The PDK used here is IHP SG13G2 with a modified .lib file: the timing, capacitance and power values were changed, while the .lef, .gds and wire RC files are unchanged. All results below are for the modified .lib, and differ from what the original PDK gives.

## src/rtl/mem_block_reader.sv

```systemverilog
// Block reader: streams len consecutive words from a 1-cycle-latency synchronous RAM
// onto a valid/ready output, then pulses done. All outputs come straight from flops.
module mem_block_reader #(
  parameter int AW = 8,
  parameter int DW = 8,
  parameter int LW = 8
) (
  input  logic          clk,
  input  logic          clr_n,
  input  logic          start,
  input  logic [AW-1:0] base_addr,
  input  logic [LW-1:0] len,
  output logic          busy,
  output logic          done,
  output logic          mem_en,
  output logic [AW-1:0] mem_addr,
  input  logic [DW-1:0] mem_rdata,
  output logic [DW-1:0] out_data,
  output logic          out_valid,
  input  logic          out_ready
);

  // state | meaning
  // IDLE  | waiting for start; len=0 requests only pulse done
  // READ  | mem_en high for exactly one cycle at addr
  // CAPT  | RAM data arrives; registered into out_data at the end of this cycle
  // HOLD  | word presented until the consumer accepts it
  typedef enum logic [1:0] {ST_IDLE, ST_READ, ST_CAPT, ST_HOLD} state_t;

  state_t        state_q, state_d;
  logic [AW-1:0] addr_q, addr_d;
  logic [LW-1:0] remain_q, remain_d;
  logic          mem_en_q, mem_en_d;
  logic [AW-1:0] mem_addr_q, mem_addr_d;
  logic [DW-1:0] out_data_q, out_data_d;
  logic          out_valid_q, out_valid_d;
  logic          done_q, done_d;
  logic          busy_q, busy_d;

  always_ff @(posedge clk or negedge clr_n) begin
    if (!clr_n) begin
      state_q     <= ST_IDLE;
      addr_q      <= '0;
      remain_q    <= '0;
      mem_en_q    <= 1'b0;
      mem_addr_q  <= '0;
      out_data_q  <= '0;
      out_valid_q <= 1'b0;
      done_q      <= 1'b0;
      busy_q      <= 1'b0;
    end else begin
      state_q     <= state_d;
      addr_q      <= addr_d;
      remain_q    <= remain_d;
      mem_en_q    <= mem_en_d;
      mem_addr_q  <= mem_addr_d;
      out_data_q  <= out_data_d;
      out_valid_q <= out_valid_d;
      done_q      <= done_d;
      busy_q      <= busy_d;
    end
  end

  // Outputs are computed one cycle ahead so they can be registered without extra latency.
  always_comb begin
    state_d     = state_q;
    addr_d      = addr_q;
    remain_d    = remain_q;
    mem_en_d    = 1'b0;
    mem_addr_d  = mem_addr_q;
    out_data_d  = out_data_q;
    out_valid_d = out_valid_q;
    done_d      = 1'b0;
    busy_d      = busy_q;

    unique case (state_q)
      ST_IDLE: begin
        if (start) begin
          if (len != '0) begin
            addr_d     = base_addr;
            remain_d   = len;
            mem_en_d   = 1'b1;
            mem_addr_d = base_addr;
            busy_d     = 1'b1;
            state_d    = ST_READ;
          end else begin
            done_d = 1'b1;
          end
        end
      end
      ST_READ: begin
        state_d = ST_CAPT;
      end
      ST_CAPT: begin
        out_data_d  = mem_rdata;
        out_valid_d = 1'b1;
        state_d     = ST_HOLD;
      end
      ST_HOLD: begin
        if (out_valid_q && out_ready) begin
          out_valid_d = 1'b0;
          if (remain_q == LW'(1)) begin
            done_d  = 1'b1;
            busy_d  = 1'b0;
            state_d = ST_IDLE;
          end else begin
            // address wraps modulo 2^AW by plain overflow
            remain_d   = remain_q - LW'(1);
            addr_d     = addr_q + AW'(1);
            mem_en_d   = 1'b1;
            mem_addr_d = addr_q + AW'(1);
            state_d    = ST_READ;
          end
        end
      end
      default: begin
        state_d = ST_IDLE;
      end
    endcase
  end

  assign busy      = busy_q;
  assign done      = done_q;
  assign mem_en    = mem_en_q;
  assign mem_addr  = mem_addr_q;
  assign out_data  = out_data_q;
  assign out_valid = out_valid_q;

endmodule

```

## config.mk

```make
export PLATFORM = ihp-sg13g2
export DESIGN_NAME = mem_block_reader
export DESIGN_NICKNAME = d
export VERILOG_FILES = /design/src/rtl/mem_block_reader.sv
export SDC_FILE = /design/constraint.sdc
export NUM_CORES = 1
export LEC_CHECK = 0
export ABC_CLOCK_PERIOD_IN_PS = 1200
export BUFFER_PORTS_ARGS = -buffer_cell sg13g2_buf_2
export CAP_MARGIN = 5
export CORE_MARGIN = 20
export CORE_UTILIZATION = 52
export CTS_CLUSTER_SIZE = 7
export DETAILED_ROUTE_END_ITERATION = 8
export GPL_TIMING_DRIVEN = 0
export LIB_FILES = /design/modified/sg13g2_stdcell_typ_1p20V_25C.lib
export PLACE_DENSITY_LB_ADDON = 0.2
export SETUP_SLACK_MARGIN = 0.05
export SYNTH_ARGS = -nofsm -noshare
export SYNTH_HDL_FRONTEND = slang
export SYNTH_SLANG_ARGS = --single-unit
```

## constraint.sdc

```tcl
create_clock -name clk -period 1.2 [get_ports clk]
set_input_delay 0.06 -clock clk [delete_from_list [all_inputs] [get_ports clk]]
set_output_delay 0.06 -clock clk [all_outputs]
set_load 0.05 [all_outputs]
```

## ihp-sg13g2_excerpts/config.mk

```make
# Some lines of ihp-sg13g2/config.mk
# The design's config.mk overrides what is set with ?=.
export DONT_USE_CELLS += \
sg13g2_lgcp_1 \
sg13g2_sighold \
sg13g2_slgcp_1 \
sg13g2_dfrbp_2
export MIN_ROUTING_LAYER    ?= Metal2
export MAX_ROUTING_LAYER    ?= Metal5
```

## ihp-sg13g2_excerpts/tech.lef

```lef
# Some lines of ihp-sg13g2/lef/sg13g2_tech.lef
LAYER Metal2
  TYPE ROUTING ;
  DIRECTION VERTICAL ;
  PITCH 0.48 ;
  WIDTH 0.20 ;
END Metal2
LAYER Metal3
  TYPE ROUTING ;
  DIRECTION HORIZONTAL ;
  PITCH 0.42 ;
  WIDTH 0.20 ;
END Metal3
LAYER Metal4
  TYPE ROUTING ;
  DIRECTION VERTICAL ;
  PITCH 0.48 ;
  WIDTH 0.20 ;
END Metal4
LAYER Metal5
  TYPE ROUTING ;
  DIRECTION HORIZONTAL ;
  PITCH 0.42 ;
  WIDTH 0.20 ;
END Metal5
# Some lines of ihp-sg13g2/lef/sg13g2_stdcell.lef
SITE CoreSite
  CLASS CORE ;
  SIZE 0.48 BY 3.78 ;
END CoreSite
```

## ihp-sg13g2_excerpts/setRC.tcl

```tcl
# Some lines of ihp-sg13g2/setRC.tcl
# kohm/um and pF/um, for estimates until the routed wires are extracted.
set_layer_rc -layer Metal2 -resistance 2.53519E-03 -capacitance 1.69121E-04
set_layer_rc -layer Metal3 -resistance 1.54329E-03 -capacitance 1.82832E-04
set_layer_rc -layer Metal4 -resistance 6.31424E-04 -capacitance 1.66454E-04
set_layer_rc -layer Metal5 -resistance 6.84051E-04 -capacitance 8.57431E-05
set_wire_rc -signal -resistance 2.07259E-03 -capacitance 1.73072E-04
set_wire_rc -clock -resistance 2.48603E-03 -capacitance 1.44812E-04
```

## ihp-sg13g2_excerpts/modified/cells.lib

```liberty
/* Modified .lib (not the original IHP SG13G2 values) */
/* An excerpt, not the whole library; the values are the modified ones that the flow read. Cells:
   for some kinds of gate, the type with the most instances after synthesis (run 1). Some cells of
   the worst setup path after synthesis (run 1) are included. Some of that path's arcs have their
   delay table, with only the index points near the path's slews and loads. Of an arc's conditions,
   only those that set its delay on the path are kept. The other tables are samples, cut to their
   first index points. Other cells, attributes and tables are omitted. */
/* /design/modified/sg13g2_stdcell_typ_1p20V_25C.lib (modified) */
library (sg13g2_stdcell_typ_1p20V_25C) {
  delay_model : table_lookup;
  capacitive_load_unit (1,pf);
  leakage_power_unit : "1pW";
  time_unit : "1ns";
  voltage_unit : "1V";
  nom_voltage : 1.2;
  power_lut_template (POWER_7x7ds1) {
    variable_1 : input_transition_time;
    variable_2 : total_output_net_capacitance;
  }
  lu_table_template (TIMING_DELAY_7x7ds1) {
    variable_1 : input_net_transition;
    variable_2 : total_output_net_capacitance;
  }
  power_lut_template (passive_POWER_7x1ds1) {
    variable_1 : input_transition_time;
  }
  cell (sg13g2_a21oi_1) {
    area : 9.072;
    cell_leakage_power : 90.4368;
    pin (Y) {
      direction : "output";
      function : "!((A1*A2)+B1)";
    }
    pin (A1) {
      direction : "input";
      capacitance : 0.00235086;
    }
    pin (A2) {
      direction : "input";
      capacitance : 0.0023786;
    }
    pin (B1) {
      direction : "input";
      capacitance : 0.00224507;
    }
  }
  cell (sg13g2_a22oi_1) {
    area : 10.8486;
    pin (Y) {
      direction : "output";
      function : "!((A1*A2)+(B1*B2))";
      timing () {
        related_pin : "B1";
        timing_sense : negative_unate;
        timing_type : combinational;
        when : "(A1 * !A2)";
        cell_fall (TIMING_DELAY_7x7ds1) {
          index_1 ("0.0186, 0.0966");
          index_2 ("0.001, 0.0234, 0.039");
          values ( \
            "0.0420398, 0.1418, 0.210193", \
            "0.0696291, 0.181659, 0.25085" \
          );
        }
      }
    }
    pin (A1) {
      direction : "input";
      capacitance : 0.00242082;
    }
    pin (A2) {
      direction : "input";
      capacitance : 0.00241464;
    }
    pin (B1) {
      direction : "input";
      capacitance : 0.00236954;
    }
    pin (B2) {
      direction : "input";
      capacitance : 0.002352;
    }
  }
  cell (sg13g2_and2_1) {
    area : 9.072;
    cell_leakage_power : 110.088;
    pin (X) {
      direction : "output";
      function : "(A*B)";
    }
    pin (A) {
      direction : "input";
      capacitance : 0.00183064;
    }
    pin (B) {
      direction : "input";
      capacitance : 0.00182601;
    }
  }
  cell (sg13g2_and4_1) {
    area : 14.5152;
    pin (X) {
      direction : "output";
      function : "(A*B*C*D)";
      timing () {
        related_pin : "B";
        timing_sense : positive_unate;
        timing_type : combinational;
        cell_rise (TIMING_DELAY_7x7ds1) {
          index_1 ("0.174, 0.3294");
          index_2 ("0.001, 0.0234");
          values ( \
            "0.144448, 0.212416", \
            "0.17367, 0.243998" \
          );
        }
      }
    }
    pin (A) {
      direction : "input";
      capacitance : 0.00170623;
    }
    pin (B) {
      direction : "input";
      capacitance : 0.00179697;
    }
    pin (C) {
      direction : "input";
      capacitance : 0.00179366;
    }
    pin (D) {
      direction : "input";
      capacitance : 0.00179939;
    }
  }
  cell (sg13g2_buf_1) {
    area : 7.2576;
    cell_leakage_power : 131.277;
    pin (X) {
      direction : "output";
      function : "A";
      timing () {
        related_pin : "A";
        timing_sense : positive_unate;
        timing_type : combinational;
        cell_rise (TIMING_DELAY_7x7ds1) {
          index_1 ("0.0186, 0.0966");
          index_2 ("0.001, 0.0234, 0.039");
          values ( \
            "0.0467188, 0.108396, 0.149358", \
            "0.0779958, 0.140274, 0.181302" \
          );
        }
      }
    }
    pin (A) {
      direction : "input";
      capacitance : 0.00165227;
    }
  }
  cell (sg13g2_dfrbpq_1) {
    area : 48.9888;
    cell_leakage_power : 653.46;
    pin (Q) {
      direction : "output";
      function : "IQ";
      timing () {
        related_pin : "CLK";
        timing_sense : non_unate;
        timing_type : rising_edge;
        cell_rise (TIMING_DELAY_7x7ds1) {
          index_1 ("0.0186, 0.0966");
          index_2 ("0.039, 0.0648");
          values ( \
            "0.320495, 0.407458", \
            "0.366792, 0.453322" \
          );
        }
      }
    }
    pin (CLK) {
      direction : "input";
      capacitance : 0.00282507;
      internal_power () {
        rise_power (passive_POWER_7x1ds1) {
          index_1 ("0.0186, 0.0966");
          values ( \
            "0.00574434, 0.00554346" \
          );
        }
      }
    }
    pin (D) {
      direction : "input";
      capacitance : 0.00144801;
    }
    pin (RESET_B) {
      direction : "input";
      capacitance : 0.00518839;
    }
    ff (IQ,IQN) {
      clear : "RESET_B'";
      clocked_on : "CLK";
      next_state : "D";
    }
  }
  cell (sg13g2_inv_1) {
    area : 5.4432;
    cell_leakage_power : 50.4026;
    pin (Y) {
      direction : "output";
      function : "!(A)";
      timing () {
        related_pin : "A";
        timing_sense : negative_unate;
        timing_type : combinational;
        cell_rise (TIMING_DELAY_7x7ds1) {
          index_1 ("0.0186, 0.0966");
          index_2 ("0.001, 0.0234");
          values ( \
            "0.0164518, 0.0679175", \
            "0.0318667, 0.101903" \
          );
        }
      }
    }
    pin (A) {
      direction : "input";
      capacitance : 0.00226529;
    }
  }
  cell (sg13g2_mux2_1) {
    area : 18.144;
    cell_leakage_power : 307.924;
    pin (X) {
      direction : "output";
      function : "(!S*A0)+(S*A1)";
      timing () {
        related_pin : "A0";
        timing_sense : positive_unate;
        timing_type : combinational;
        cell_rise (TIMING_DELAY_7x7ds1) {
          index_1 ("0.0186, 0.0966, 0.174");
          index_2 ("0.001, 0.0234");
          values ( \
            "0.0513233, 0.0972002", \
            "0.0743939, 0.120487", \
            "0.0900933, 0.136767" \
          );
        }
      }
      internal_power () {
        related_pin : "S";
        rise_power (POWER_7x7ds1) {
          index_1 ("0.0186, 0.0966");
          index_2 ("0.001, 0.0234, 0.039");
          values ( \
            "0.00471992, 0.00491783, 0.00493213", \
            "0.00467242, 0.0048603, 0.00489067" \
          );
        }
      }
    }
    pin (A0) {
      direction : "input";
      capacitance : 0.00264152;
    }
    pin (A1) {
      direction : "input";
      capacitance : 0.00274038;
    }
    pin (S) {
      direction : "input";
      capacitance : 0.00479779;
    }
  }
  cell (sg13g2_nand2_1) {
    area : 7.2576;
    cell_leakage_power : 94.2449;
    pin (Y) {
      direction : "output";
      function : "!(A*B)";
    }
    pin (A) {
      direction : "input";
      capacitance : 0.00216445;
    }
    pin (B) {
      direction : "input";
      capacitance : 0.00223359;
    }
  }
  cell (sg13g2_nand3_1) {
    area : 9.072;
    pin (Y) {
      direction : "output";
      function : "!(A*B*C)";
      timing () {
        related_pin : "B";
        timing_sense : negative_unate;
        timing_type : combinational;
        cell_fall (TIMING_DELAY_7x7ds1) {
          index_1 ("0.0186, 0.0966");
          index_2 ("0.001, 0.0234");
          values ( \
            "0.0351878, 0.124504", \
            "0.0523386, 0.147223" \
          );
        }
      }
    }
    pin (A) {
      direction : "input";
      capacitance : 0.00215983;
    }
    pin (B) {
      direction : "input";
      capacitance : 0.00225712;
    }
    pin (C) {
      direction : "input";
      capacitance : 0.00223438;
    }
  }
  cell (sg13g2_nor2_1) {
    area : 7.2576;
    cell_leakage_power : 75.4604;
    pin (Y) {
      direction : "output";
      function : "!(A+B)";
      timing () {
        related_pin : "A";
        timing_sense : negative_unate;
        timing_type : combinational;
        cell_rise (TIMING_DELAY_7x7ds1) {
          index_1 ("0.0186, 0.0966, 0.174");
          index_2 ("0.001, 0.0234");
          values ( \
            "0.0465622, 0.191938", \
            "0.0728278, 0.226484", \
            "0.0870995, 0.256628" \
          );
        }
      }
    }
    pin (A) {
      direction : "input";
      capacitance : 0.00234132;
    }
    pin (B) {
      direction : "input";
      capacitance : 0.00224768;
    }
  }
  cell (sg13g2_o21ai_1) {
    area : 9.072;
    cell_leakage_power : 181.095;
    pin (Y) {
      direction : "output";
      function : "!((A1+A2)*B1)";
      timing () {
        related_pin : "B1";
        timing_sense : negative_unate;
        timing_type : combinational;
        when : "(!A1 * A2)";
        cell_rise (TIMING_DELAY_7x7ds1) {
          index_1 ("0.0186, 0.0966");
          index_2 ("0.001, 0.0234");
          values ( \
            "0.0319778, 0.126713", \
            "0.0609902, 0.179652" \
          );
        }
      }
      internal_power () {
        related_pin : "B1";
        rise_power (POWER_7x7ds1) {
          index_1 ("0.0186, 0.0966");
          index_2 ("0.001, 0.0234");
          values ( \
            "0.00122556, 0.00159721", \
            "0.00111457, 0.0014264" \
          );
        }
      }
    }
    pin (A1) {
      direction : "input";
      capacitance : 0.00357384;
    }
    pin (A2) {
      direction : "input";
      capacitance : 0.00354104;
    }
    pin (B1) {
      direction : "input";
      capacitance : 0.00340221;
    }
  }
  cell (sg13g2_or3_1) {
    area : 12.7008;
    cell_leakage_power : 152.404;
    pin (X) {
      direction : "output";
      function : "(A+B+C)";
      timing () {
        related_pin : "C";
        timing_sense : positive_unate;
        timing_type : combinational;
        cell_fall (TIMING_DELAY_7x7ds1) {
          index_1 ("0.0186, 0.0966, 0.174");
          index_2 ("0.001, 0.0234, 0.039");
          values ( \
            "0.130662, 0.217338, 0.261891", \
            "0.163914, 0.251344, 0.295546", \
            "0.190663, 0.27961, 0.324359" \
          );
        }
      }
    }
    pin (A) {
      direction : "input";
      capacitance : 0.00204944;
    }
    pin (B) {
      direction : "input";
      capacitance : 0.00199683;
    }
    pin (C) {
      direction : "input";
      capacitance : 0.00189843;
    }
  }
}
```

# results with the modified .lib
* Word level (Yosys, flattened, before mapping) *
Index checks and enable logic that the tools add are counted.

word-level totals
  register bits after elaboration = 30
  input bits = 28
  output and inout port bits = 20
  word-level logic and storage cells = 60

cells by class
  $add $sub $neg = 2
  equal/unequal tests = 9
  multiplexer cells = 32
  reduce and logical (&&, ||, !) cells = 9

operator list
  operator             count
  $mux 8               8
  $pmux 8 s2           2
  $mux 1               14
  $ne 2x2->1 const B   5
  $reduce_and 5->1     2
  $add 8x1->8 const B  1
  $eq 8x1->1 const B   1
  $pmux 1 s2           4
  $pmux 2 s4           1
  $reduce_bool 8->1    1
  $sub 8x1->8 const B  1
  $mux 2               3
  $eq 2x2->1 const B   2
  $reduce_bool 2->1    2
  $reduce_and 3->1     1
  $eq 2x1->1 const B   1
  $logic_not 2->1      1
  $reduce_and 2->1     1
  $logic_and 1x1->1    1

* Longest topological paths before layout *
Gate-level depths: netlist (run 1).

  depth after elaboration = 4
  gate-level depth with buffers = 7
  gate-level depth less buffers = 5

* Worst setup path before layout (run 1) *
Ideal clock, no wire load.

  kind = register to register
  start = register, netlist name mem_addr[1]
  end = register mem_addr_q[7] (netlist: mem_addr[7])
  library setup time = 0.154 ns
  data arrival time = 0.981 ns
  required time = 1.046 ns
  slack = 0.065 ns
  cell stages (with the launch flop) = 7
  buffers on the path = 1
  cells stage by stage = dfrbpq_1 > and4_1 > buf_1 > nand3_1 > or3_1 > o21ai_1 > a22oi_1

RTL lines
  item                  line  text
  end signal, assigned  56    mem_addr_q <= mem_addr_d;
  end, declared         34    logic [AW-1:0] mem_addr_q, mem_addr_d;

* Worst setup path after layout (run 1) *
  start = register remain_q[3]
  end = register remain_q[1]

on the way
  longest elaborated chain between the ends = 3

ends and longest elaborated chain
  item                        line  text
  start, declared             32    logic [LW-1:0] remain_q, remain_d;
  start signal, assigned      54    remain_q <= remain_d;
  $eq 8x1->1                  102   if (remain_q == LW'(1)) begin
  $ne 2x2->1 (no line)        -
  $reduce_and 5->1 (no line)  -

Every way passes these cells.
A chain may end at the register's enable or synchronous reset.

* Use of the excerpt's cells after synthesis (run 1) *
instances and area
  cell                           count  total area (um2)
  dfrbpq_1                       30     1469.7
  o21ai_1                        30     272.2
  nor2_1                         17     123.4
  a21oi_1                        15     136.1
  nand2_1                        9      65.3
  mux2_1                         8      145.2
  and2_1                         8      72.6
  inv_1                          8      43.5
  a22oi_1                        5      54.2
  nand3_1                        5      45.4
  buf_1                          5      36.3
  or3_1                          2      25.4
  and4_1                         1      14.5
  types not in the excerpt (12)  24     295.7
  total                          167    2799.4

* Worst setup path after synthesis (run 1), arc by arc *
Ideal clock, no wire load.

start of the path
  kind = register to register
  clock arrival at the launching flip-flop = 0.0000 ns

arcs
  cell      timing arc  transitions   input transition (ns)  output load (pF)  cell delay (ns)  arrival at the output (ns)
  dfrbpq_1  CLK -> Q    rise -> rise  0.0000                 0.0623            0.3881           0.3881
  and4_1    B -> X      rise -> rise  0.3134                 0.0017            0.1728           0.5608
  buf_1     A -> X      rise -> rise  0.0335                 0.0139            0.0883           0.6491
  nand3_1   B -> Y      rise -> fall  0.0623                 0.0040            0.0571           0.7062
  or3_1     C -> X      fall -> fall  0.0670                 0.0033            0.1603           0.8665
  o21ai_1   B1 -> Y     fall -> rise  0.0412                 0.0025            0.0471           0.9136
  a22oi_1   B1 -> Y     rise -> fall  0.0845                 0.0015            0.0676           0.9812

end of the path
  data arrival time = 0.9812 ns
  required time = 1.0464 ns
  slack = 0.0653 ns

# results with the modified .lib
==> results of run 1 <==
## layout make-up
type                    count  area (µm²)
clock buffers              11       159.7
fillers                   209        1248
plain buffers              10       125.2
repair buffers             74       731.2
inverters                   8       43.55
flip-flops and latches     30        1477
multi-input cells         119        1179
## where the power goes
part | internal [mW] | switching, mW
sequential | 1.00 | 0.196
clock | 0.170 | 0.233
combinational | 0.427 | 1.10
total | 1.60 | 1.53
## worst max-delay path: cells and delay by family (launching register included)
kind            cells  cell delay, ns
compound gates      2            0.19
flops               1            0.23
simple gates        2            0.32
buf+inv             4            0.33
## sequential cells by signal (all words and copies together) (netlist names)
| signal | count |
|---|---|
| out_valid | 1 |
| out_data | 8 |
| mem_en | 1 |
| state_q | 2 |
| busy | 1 |
| mem_addr | 8 |
| remain_q | 8 |
| done | 1 |
## layer usage
| layer | up-vias | routed length, µm |
|---|---|---|
| Metal4 | 2 | 314 |
| Metal2 | 690 | 3611 |
| Metal3 | 63 | 2595 |
| Metal1 | 783 | - |
| Metal5 | - | 1 |
## how the worst max path moves through the flow
stage / from / to / slack, ns / cells past startpoint
after global placement: remain_q[3] / remain_q[6] / 0.005 / 7
after floorplan: mem_addr[1] / mem_addr[7] / 0.07 / 6
after detailed placement: remain_q[6] / remain_q[4] / -0.25 / 8
after CTS: remain_q[3] / remain_q[4] / 0.05 / 8
final: remain_q[3] / remain_q[1] / -0.03 / 8
after global routing: remain_q[3] / remain_q[6] / -0.1 / 8
## layout by cell type (no fill, tap or decap)
| cell | netlist | layout |
|---|---|---|
| nand2b_1 | 2 | 2 |
| a21oi_2 | 1 | 2 |
| nand4_1 | 1 | 1 |
| and4_1 | 1 | 1 |
| nor2b_1 | 1 | 1 |
| nor2_1 | 17 | 16 |
| o21ai_1 | 30 | 30 |
| buf_16 | 0 | 2 |
| nor4_1 | 2 | 2 |
| nand2_1 | 9 | 9 |
| buf_1 | 5 | 28 |
| buf_2 | 2 | 49 |
| nor3_1 | 6 | 6 |
| dfrbpq_2 | 0 | 4 |
| buf_8 | 2 | 5 |
| and2_1 | 8 | 8 |
| buf_4 | 1 | 11 |
| mux2_1 | 8 | 8 |
| nand3_1 | 5 | 5 |
| a22oi_1 | 5 | 5 |
| or3_1 | 2 | 2 |
| or4_1 | 1 | 1 |
| a21oi_1 | 15 | 14 |
| nor2_2 | 0 | 1 |
| a21o_1 | 4 | 4 |
| inv_1 | 8 | 8 |
| nor4_2 | 1 | 1 |
| dfrbpq_1 | 30 | 26 |
## kinds of logic (layout without fill, tap and decap cells)
family	count (synthesis)	count (layout)
AND/OR/NAND/NOR	56	56
AO/OA/AOI/OAI	55	55
multiplexers	8	8
buffers and inverters	18	103
flip-flops	30	30
## repair_timing
item / CTS / global route
setup buffers: 18 / 4
hold buffers: 0 / 0
setup endpoints to repair: 17 / 19
resized for setup: 15 / 4
endpoints found under the hold margin: 0 / 0
pin swaps: 13 / 15
==> impl_metrics.ini, run 1 <==
[placed_design]
io_buffer_count = 47
dpl.hpwl_um = 4934
place_inst = 227
pre_cts_ws_ns = -0.2480
place_area_mm2 = 0.003320
gp_congestion = 0.4914

[yosys]
netlist_top_cells_count = 30 x dfrbpq_1, 30 x o21ai_1, 17 x nor2_1, 15 x a21oi_1, 9 x nand2_1
synth_area_per_cell_um2 = 16.76
synth_comb_area_leader = compound AO/OA/AOI/OAI gates
ys_ff_latch = 30
synthTopCellsByArea = dfrbpq_1 52%, o21ai_1 9.7%, mux2_1 5.2%, a21oi_1 4.9%, nor2_1 4.4%
netlist_area_mm2 = 0.002800
ys.flop_type = dfrbpq_1
syn-num-nets = 195
yosys-mux-area-fraction = 0.05185
seq_area_frac_synth = 0.5250
synth-simple-area-share = 0.1776
synth-compound-area-share = 0.1885
synth_top_cell_area_share = 0.5250
yosysTopAreaCell = dfrbpq_1
yosys.cell_types.count = 25
synth-warning-count = 1
synth_xor_area_frac = 0
syn_inst = 167

[die]
die_area_mm2 = 0.01285
tap_cells = 0
die_w_um = 113.4
core_mm2 = 0.004964
initial_core_util = 0.5640
die_h_um = 113.4
io_pins = 48
rows = 18

[clock_tree]
cts_tree = built
h-tree-depth = 3
clk_pin_slew_ns = 0.04
insertion_delay_ns = 0.20
cts_buffers = 9
cts_buffer_depth = 2
cts_sinks = 30
clock-root-buffer = buf_4

[global_routing]
use_metal2 = 0.2029
grt_pass1_vias = 1505
globalRoutemetal4Util = 0
grt_start_max_net_pins = 9
grt_pass1_wl_um = 9806
antenna_found_initial = 0
grt-busiest-layer = Metal2
grt.overflow.total = 0
grt.total_usage = 0.07263
grt_use_metal3 = 0.1010

[critical_path]
r2r_start = remain_q[3]
r2r_slack_ns = -0.03
cp_slowest_cell = dfrbpq_2
crit_path_frequent_cell = buf_8
required_ns = 1.24
startpoint_type = flip-flop
r2r-end = remain_q[1]
critPathMaxFanout = 8
crit_type = reg2reg
cp_slowest_stage_delay_ns = 0.23
path_cells = nor4_2 > nand4_1 > a22oi_1 > buf_2 > buf_1 > buf_8 > buf_8 > o21ai_1
cp.arrival_ns = 1.27
ff2ff_path_depth = 8
crit_path_end_kind = flip-flop

[layout]
fin_cells = 252
final_layout_size_suffix_gt1_frac = 0.2976
final_area_mm2 = 0.003716
syn_to_final_growth_pct = 32.73
utilization = 0.7485
finalNetCount = 280
antennaDiodeCount = 0

[route]
remaining_drc_errors = 0
first_pass_iters = 4
vias_per_cell = 6.103
ant_nets = 0
vias = 1538
drtIter0Drc = 140
routed_wl_um = 6523
wl_per_cell_um = 25.88

[power]
cellPowerDensity_mw_per_mm2 = 843.7
peakVddDrop_uv = 4442
p_total_mw = 3.135
p_leak_nw = 103.6

[run_status]
failed_checks = setup timing
status = finished, violations left

[timing]
fmaxAchievable_ghz = 0.8160
fin_crit_sh = 1.021
relSlewSlack = 0.8951
skew_ns = 0.003990
drv_fanout = 0
finalMaxSlewViolations = 0
period_minus_slack_ns = 1.226
worst_slack_ns = -0.02552
final_hold_viol_count = 0
holdWs_ns = 0.02278
tns_ns = -0.1089
setup_viol = 8
rsz0062_at_grt = yes
tightest_slew_ns = 0.2630

[hold_path]
hold_path.class = in2reg
whs_path_depth = 2
min_to = out_data[0]
hp-start = mem_rdata[0]

[job]
drv_cap = 0
(Power assumes the default switching activity.)
==> run 2: changes to the inputs <==
Settings changed: ABC_CLOCK_PERIOD_IN_PS 1200 to 1100, CORE_UTILIZATION 52 to 47, CTS_CLUSTER_DIAMETER set to 120.
Clock period 1.2 ns to 1.1 ns, I/O delays scaled along.
# results with the modified .lib
==> impl_metrics.ini, run 2 (synthesized netlist as in run 1, its figures left out) <==
[route]
vias_per_cell = 6.138
first_pass_iters = 4
routed_wl_um = 6901
drtIter0Drc = 72
ant_nets = 0
wl_per_cell_um = 27.17
remaining_drc_errors = 0
vias = 1559

[clock_tree]
cts_tree = built
cts_buffer_depth = 2
cts_sinks = 30
cts_buffers = 9
clock-root-buffer = buf_4
clk_pin_slew_ns = 0.04
h-tree-depth = 3
insertion_delay_ns = 0.20

[global_routing]
grt_pass1_vias = 1571
grt.overflow.total = 0
grt_start_max_net_pins = 9
antenna_found_initial = 0
grt_pass1_wl_um = 10480
grt.total_usage = 0.07021

[timing]
tns_ns = -1.283
skew_ns = 0.004667
finalMaxSlewViolations = 0
fmaxAchievable_ghz = 0.8299
fin_crit_sh = 1.095
period_minus_slack_ns = 1.205
final_hold_viol_count = 0
relSlewSlack = 0.9007
tightest_slew_ns = 0.2490
setup_viol = 16
worst_slack_ns = -0.1050
drv_fanout = 0
holdWs_ns = 0.01731
rsz0062_at_grt = yes

[layout]
layout_common_cells = 49 x buf_2, 30 x o21ai_1, 27 x buf_1
antennaDiodeCount = 0
syn_to_final_growth_pct = 35.52
final_area_mm2 = 0.003794
n_fill_cell = 259
final_layout_size_suffix_gt1_frac = 0.3110
final_common_cell = buf_2
utilization = 0.6878
finalNetCount = 280

[power]
p_sw_mw = 1.697
peakVddDrop_uv = 8947
p_leak_nw = 126.8
cellPowerDensity_mw_per_mm2 = 912.7
internal_power_mw = 1.766
clkPwrFrac = 0.134
sequentialPowerShare = 0.382
pwr-share-comb = 0.484
switching_share = 0.4901

[die]
core_mm2 = 0.005516
die_h_um = 117.2
tap_cells = 0
initial_core_util = 0.5076
rows = 19
die_w_um = 117.2
die_area_mm2 = 0.01373
io_pins = 48

[job]
drv_cap = 0

[run_status]
status = finished, violations left
failed_checks = setup timing

[critical_path]
critPathBufInv = 3
r2r_start = remain_q[4]
r2r-end = mem_addr[2]
crit_path_frequent_cell = o21ai_1
cp_slowest_stage_delay_ns = 0.23
cp.arrival_ns = 1.23
crit_path_start = remain_q[4]
worst-path-stages = 8
ff2ff_path_depth = 8
critPathCapture = mem_addr[2]
startpoint_type = flip-flop
critPathMaxFanout = 8
crit_type = reg2reg
r2r_slack_ns = -0.10
crit_path_end_kind = flip-flop
cp_slowest_cell = dfrbpq_2
path_cells = nor4_2 > nand4_1 > a22oi_1 > buf_2 > buf_8 > buf_16 > o21ai_1 > o21ai_1
crit_family = simple AND/OR/NAND/NOR gates
required_ns = 1.13

[placed_design]
io_buffer_count = 47
dpl.hpwl_um = 5136
gp_congestion = 0.5042
pre_cts_ws_ns = -0.3609
place_area_mm2 = 0.003331

[hold_path]
hold_path.class = in2reg
[run 2: routing by layer]
layer | routed length, µm | GRT usage
Metal3 | 2833 | 0.1004
Metal2 | 3728 | 0.1924
Metal5 | 0 | 0
Metal4 | 338 | 0
[run 2: cell type report]
cell class,count,area [µm²],share of cell area
Inverter,8,56.25,0.01483
Buffer,10,125.2,0.03300
Timing Repair Buffer,74,780.2,0.2056
Multi-Input combinational cell,119,1174,0.3094
Sequential cell,30,1484,0.3912
Clock buffer,13,174.2,0.04591
[run 2: power groups by stage]
stage          Combinational [mW]  Sequential, mW  Clock [mW]
4_1_cts                      1.65            1.32       0.470
6_report                     1.68            1.32       0.463
2_1_floorplan               0.601            1.76           0
5_1_grt                      1.83            1.36       0.528
3_3_place_gp                 1.44            1.30           0
3_5_place_dp                 1.53            1.33           0
[run 2: what timing repair did]
| item | CTS | global route |
|---|---|---|
| pin swaps | 20 | 6 |
| hold buffers | 0 | 3 |
| setup endpoints to repair | 17 | 18 |
| resized for setup | 18 | 3 |
| setup buffers | 10 | 3 |
| hold endpoints to repair | 0 | 3 |
| gates cloned | 0 | 0 |
[run 2: stage by stage]
step	instances	total power, mW
6_report	254	3.463
5_1_grt	254	3.719
4_1_cts	250	3.434
3_5_place_dp	227	2.855
3_3_place_gp	214	2.738
2_1_floorplan	167	2.365
[run 2: worst min path at each step]
stage	startpoint	end	slack (ns)	depth (start not counted)
3_3_place_gp	mem_rdata[3]	out_data[3]	0.22	2
6_report	mem_rdata[1]	out_data[1]	0.02	2
2_1_floorplan	base_addr[0]	mem_addr[0]	0.16	2
4_1_cts	mem_rdata[3]	out_data[3]	0.01	2
5_1_grt	mem_rdata[4]	out_data[4]	0.002	2
3_5_place_dp	mem_rdata[0]	out_data[0]	0.22	2
==> run 3: changes to the inputs <==
Settings changed: CORE_MARGIN 20 to 35.
# results with the modified .lib
==> impl_metrics.ini, run 3 (synthesized netlist as in run 1, its figures left out) <==
[critical_path]
path_cells = nor4_2 > nand4_1 > a22oi_1 > buf_2 > buf_8 > buf_16 > o21ai_1 > o21ai_1
crit_path_frequent_cell = o21ai_1
ff2ff_path_depth = 8
required_ns = 1.13
crit_path_start = remain_q[3]
crit_family = simple AND/OR/NAND/NOR gates
startpoint_type = flip-flop
crit_type = reg2reg
r2r_start = remain_q[3]
crit_path_end_kind = flip-flop
critPathBufInv = 3
cp_slowest_cell = dfrbpq_2
critPathMaxFanout = 7
cp.arrival_ns = 1.22
r2r_slack_ns = -0.1
cp_slowest_stage_delay_ns = 0.23
r2r-end = remain_q[5]

[global_routing]
grt_pass1_wl_um = 10940
antenna_found_initial = 0
grt.overflow.total = 0
grt.total_usage = 0.04592
grt_pass1_vias = 1575
grt_start_max_net_pins = 9

[layout]
final_common_cell = buf_2
layout_common_cells = 51 x buf_2, 30 x o21ai_1, 30 x buf_1
antennaDiodeCount = 0
final_area_mm2 = 0.003839
n_fill_cell = 268
seq_area_mm2 = 0.001486
fin_cells = 259
finalNetCount = 282
syn_to_final_growth_pct = 37.14
final_layout_size_suffix_gt1_frac = 0.3243
multi_input_area_mm2 = 0.001183

[route]
wl_per_cell_um = 28.71
routed_wl_um = 7435
ant_nets = 0
first_pass_iters = 4
remaining_drc_errors = 0
vias_per_cell = 6.166
vias = 1597
drtIter0Drc = 116

[clock_tree]
cts_buffer_depth = 2
h-tree-depth = 3
insertion_delay_ns = 0.19
cts_tree = built
clock-root-buffer = buf_4
cts_sinks = 30
cts_buffers = 9
clk_pin_slew_ns = 0.04

[timing]
holdWs_ns = 0.01876
setup_viol = 17
period_minus_slack_ns = 1.197
drv_fanout = 0
relSlewSlack = 0.8898
tightest_slew_ns = 0.2763
worst_slack_ns = -0.09736
finalMaxSlewViolations = 0
final_hold_viol_count = 0
fmaxAchievable_ghz = 0.8352
rsz0062_at_grt = yes
fin_crit_sh = 1.089
skew_ns = 0.005606

[hold_path]
hp-start = mem_rdata[4]
min_to = out_data[4]
whs_path_depth = 2
hold_path.class = in2reg

[job]
drv_cap = 0

[die]
die_area_mm2 = 0.02166
tap_cells = 0
die_h_um = 147.2
initial_core_util = 0.5076
die_w_um = 147.2
core_mm2 = 0.005516
rows = 19
io_pins = 48

[power]
cellPowerDensity_mw_per_mm2 = 921.7
peakVddDrop_uv = 9232
p_leak_nw = 123.6

[run_status]
failed_checks = setup timing
status = finished, violations left

[placed_design]
pre_cts_ws_ns = -0.4053
dpl.hpwl_um = 5929
io_buffer_count = 47
place_inst = 227
gp_congestion = 0.4959
place_area_mm2 = 0.003331
==> run 3: metrics by stage <==
step / total power [mW] / TNS, ns / util
finish: 3.539 / -1.017 / 0.6961
global route: 3.796 / -2.189 / 0.6961
CTS: 3.496 / -1.320 / 0.6803
detailed placement: 2.895 / -4.629 / 0.6039
global placement: 2.772 / -1.225 / 0.5868
floorplan: 2.365 / 0 / -
==> run 3: cell type report <==
class | count | share of cell area
Buffer | 10 | 0.03261
Clock buffer | 16 | 0.05104
Inverter | 8 | 0.01134
Multi-Input combinational cell | 119 | 0.3081
Sequential cell | 30 | 0.3871
Timing Repair Buffer | 76 | 0.2098
==> run 3: worst max path at each step <==
| stage | end | slack (ns) | cells past startpoint |
|---|---|---|---|
| floorplan | mem_addr[6] | 0.05 | 7 |
| global placement | remain_q[6] | -0.09 | 7 |
| detailed placement | remain_q[5] | -0.41 | 8 |
| CTS | remain_q[5] | -0.12 | 8 |
| global route | remain_q[5] | -0.18 | 8 |
| finish | remain_q[5] | -0.1 | 8 |
==> run 3: power by group <==
group	switching (mW)	total (mW)	internal [mW]
Combinational	1.24	1.73	0.498
Sequential	0.224	1.33	1.10
Clock	0.265	0.477	0.212
Total	1.73	3.54	1.81
==> run 3: repair_timing <==
| item | 4_1_cts | 5_1_grt |
|---|---|---|
| hold endpoints to repair | 0 | 2 |
| setup buffers | 18 | 5 |
| resized for setup | 18 | 7 |
| hold buffers | 0 | 2 |
| pin swaps | 17 | 11 |
| setup endpoints to repair | 17 | 20 |
==> run 3: per-layer routing <==
layer | global-route usage | vias to the layer above | wire [µm]
Metal5 | 0 | - | 0
Metal4 | 0 | 0 | 310
Metal3 | 0.07139 | 63 | 3137
Metal2 | 0.1170 | 738 | 3987
Metal1 | - | 796 | -
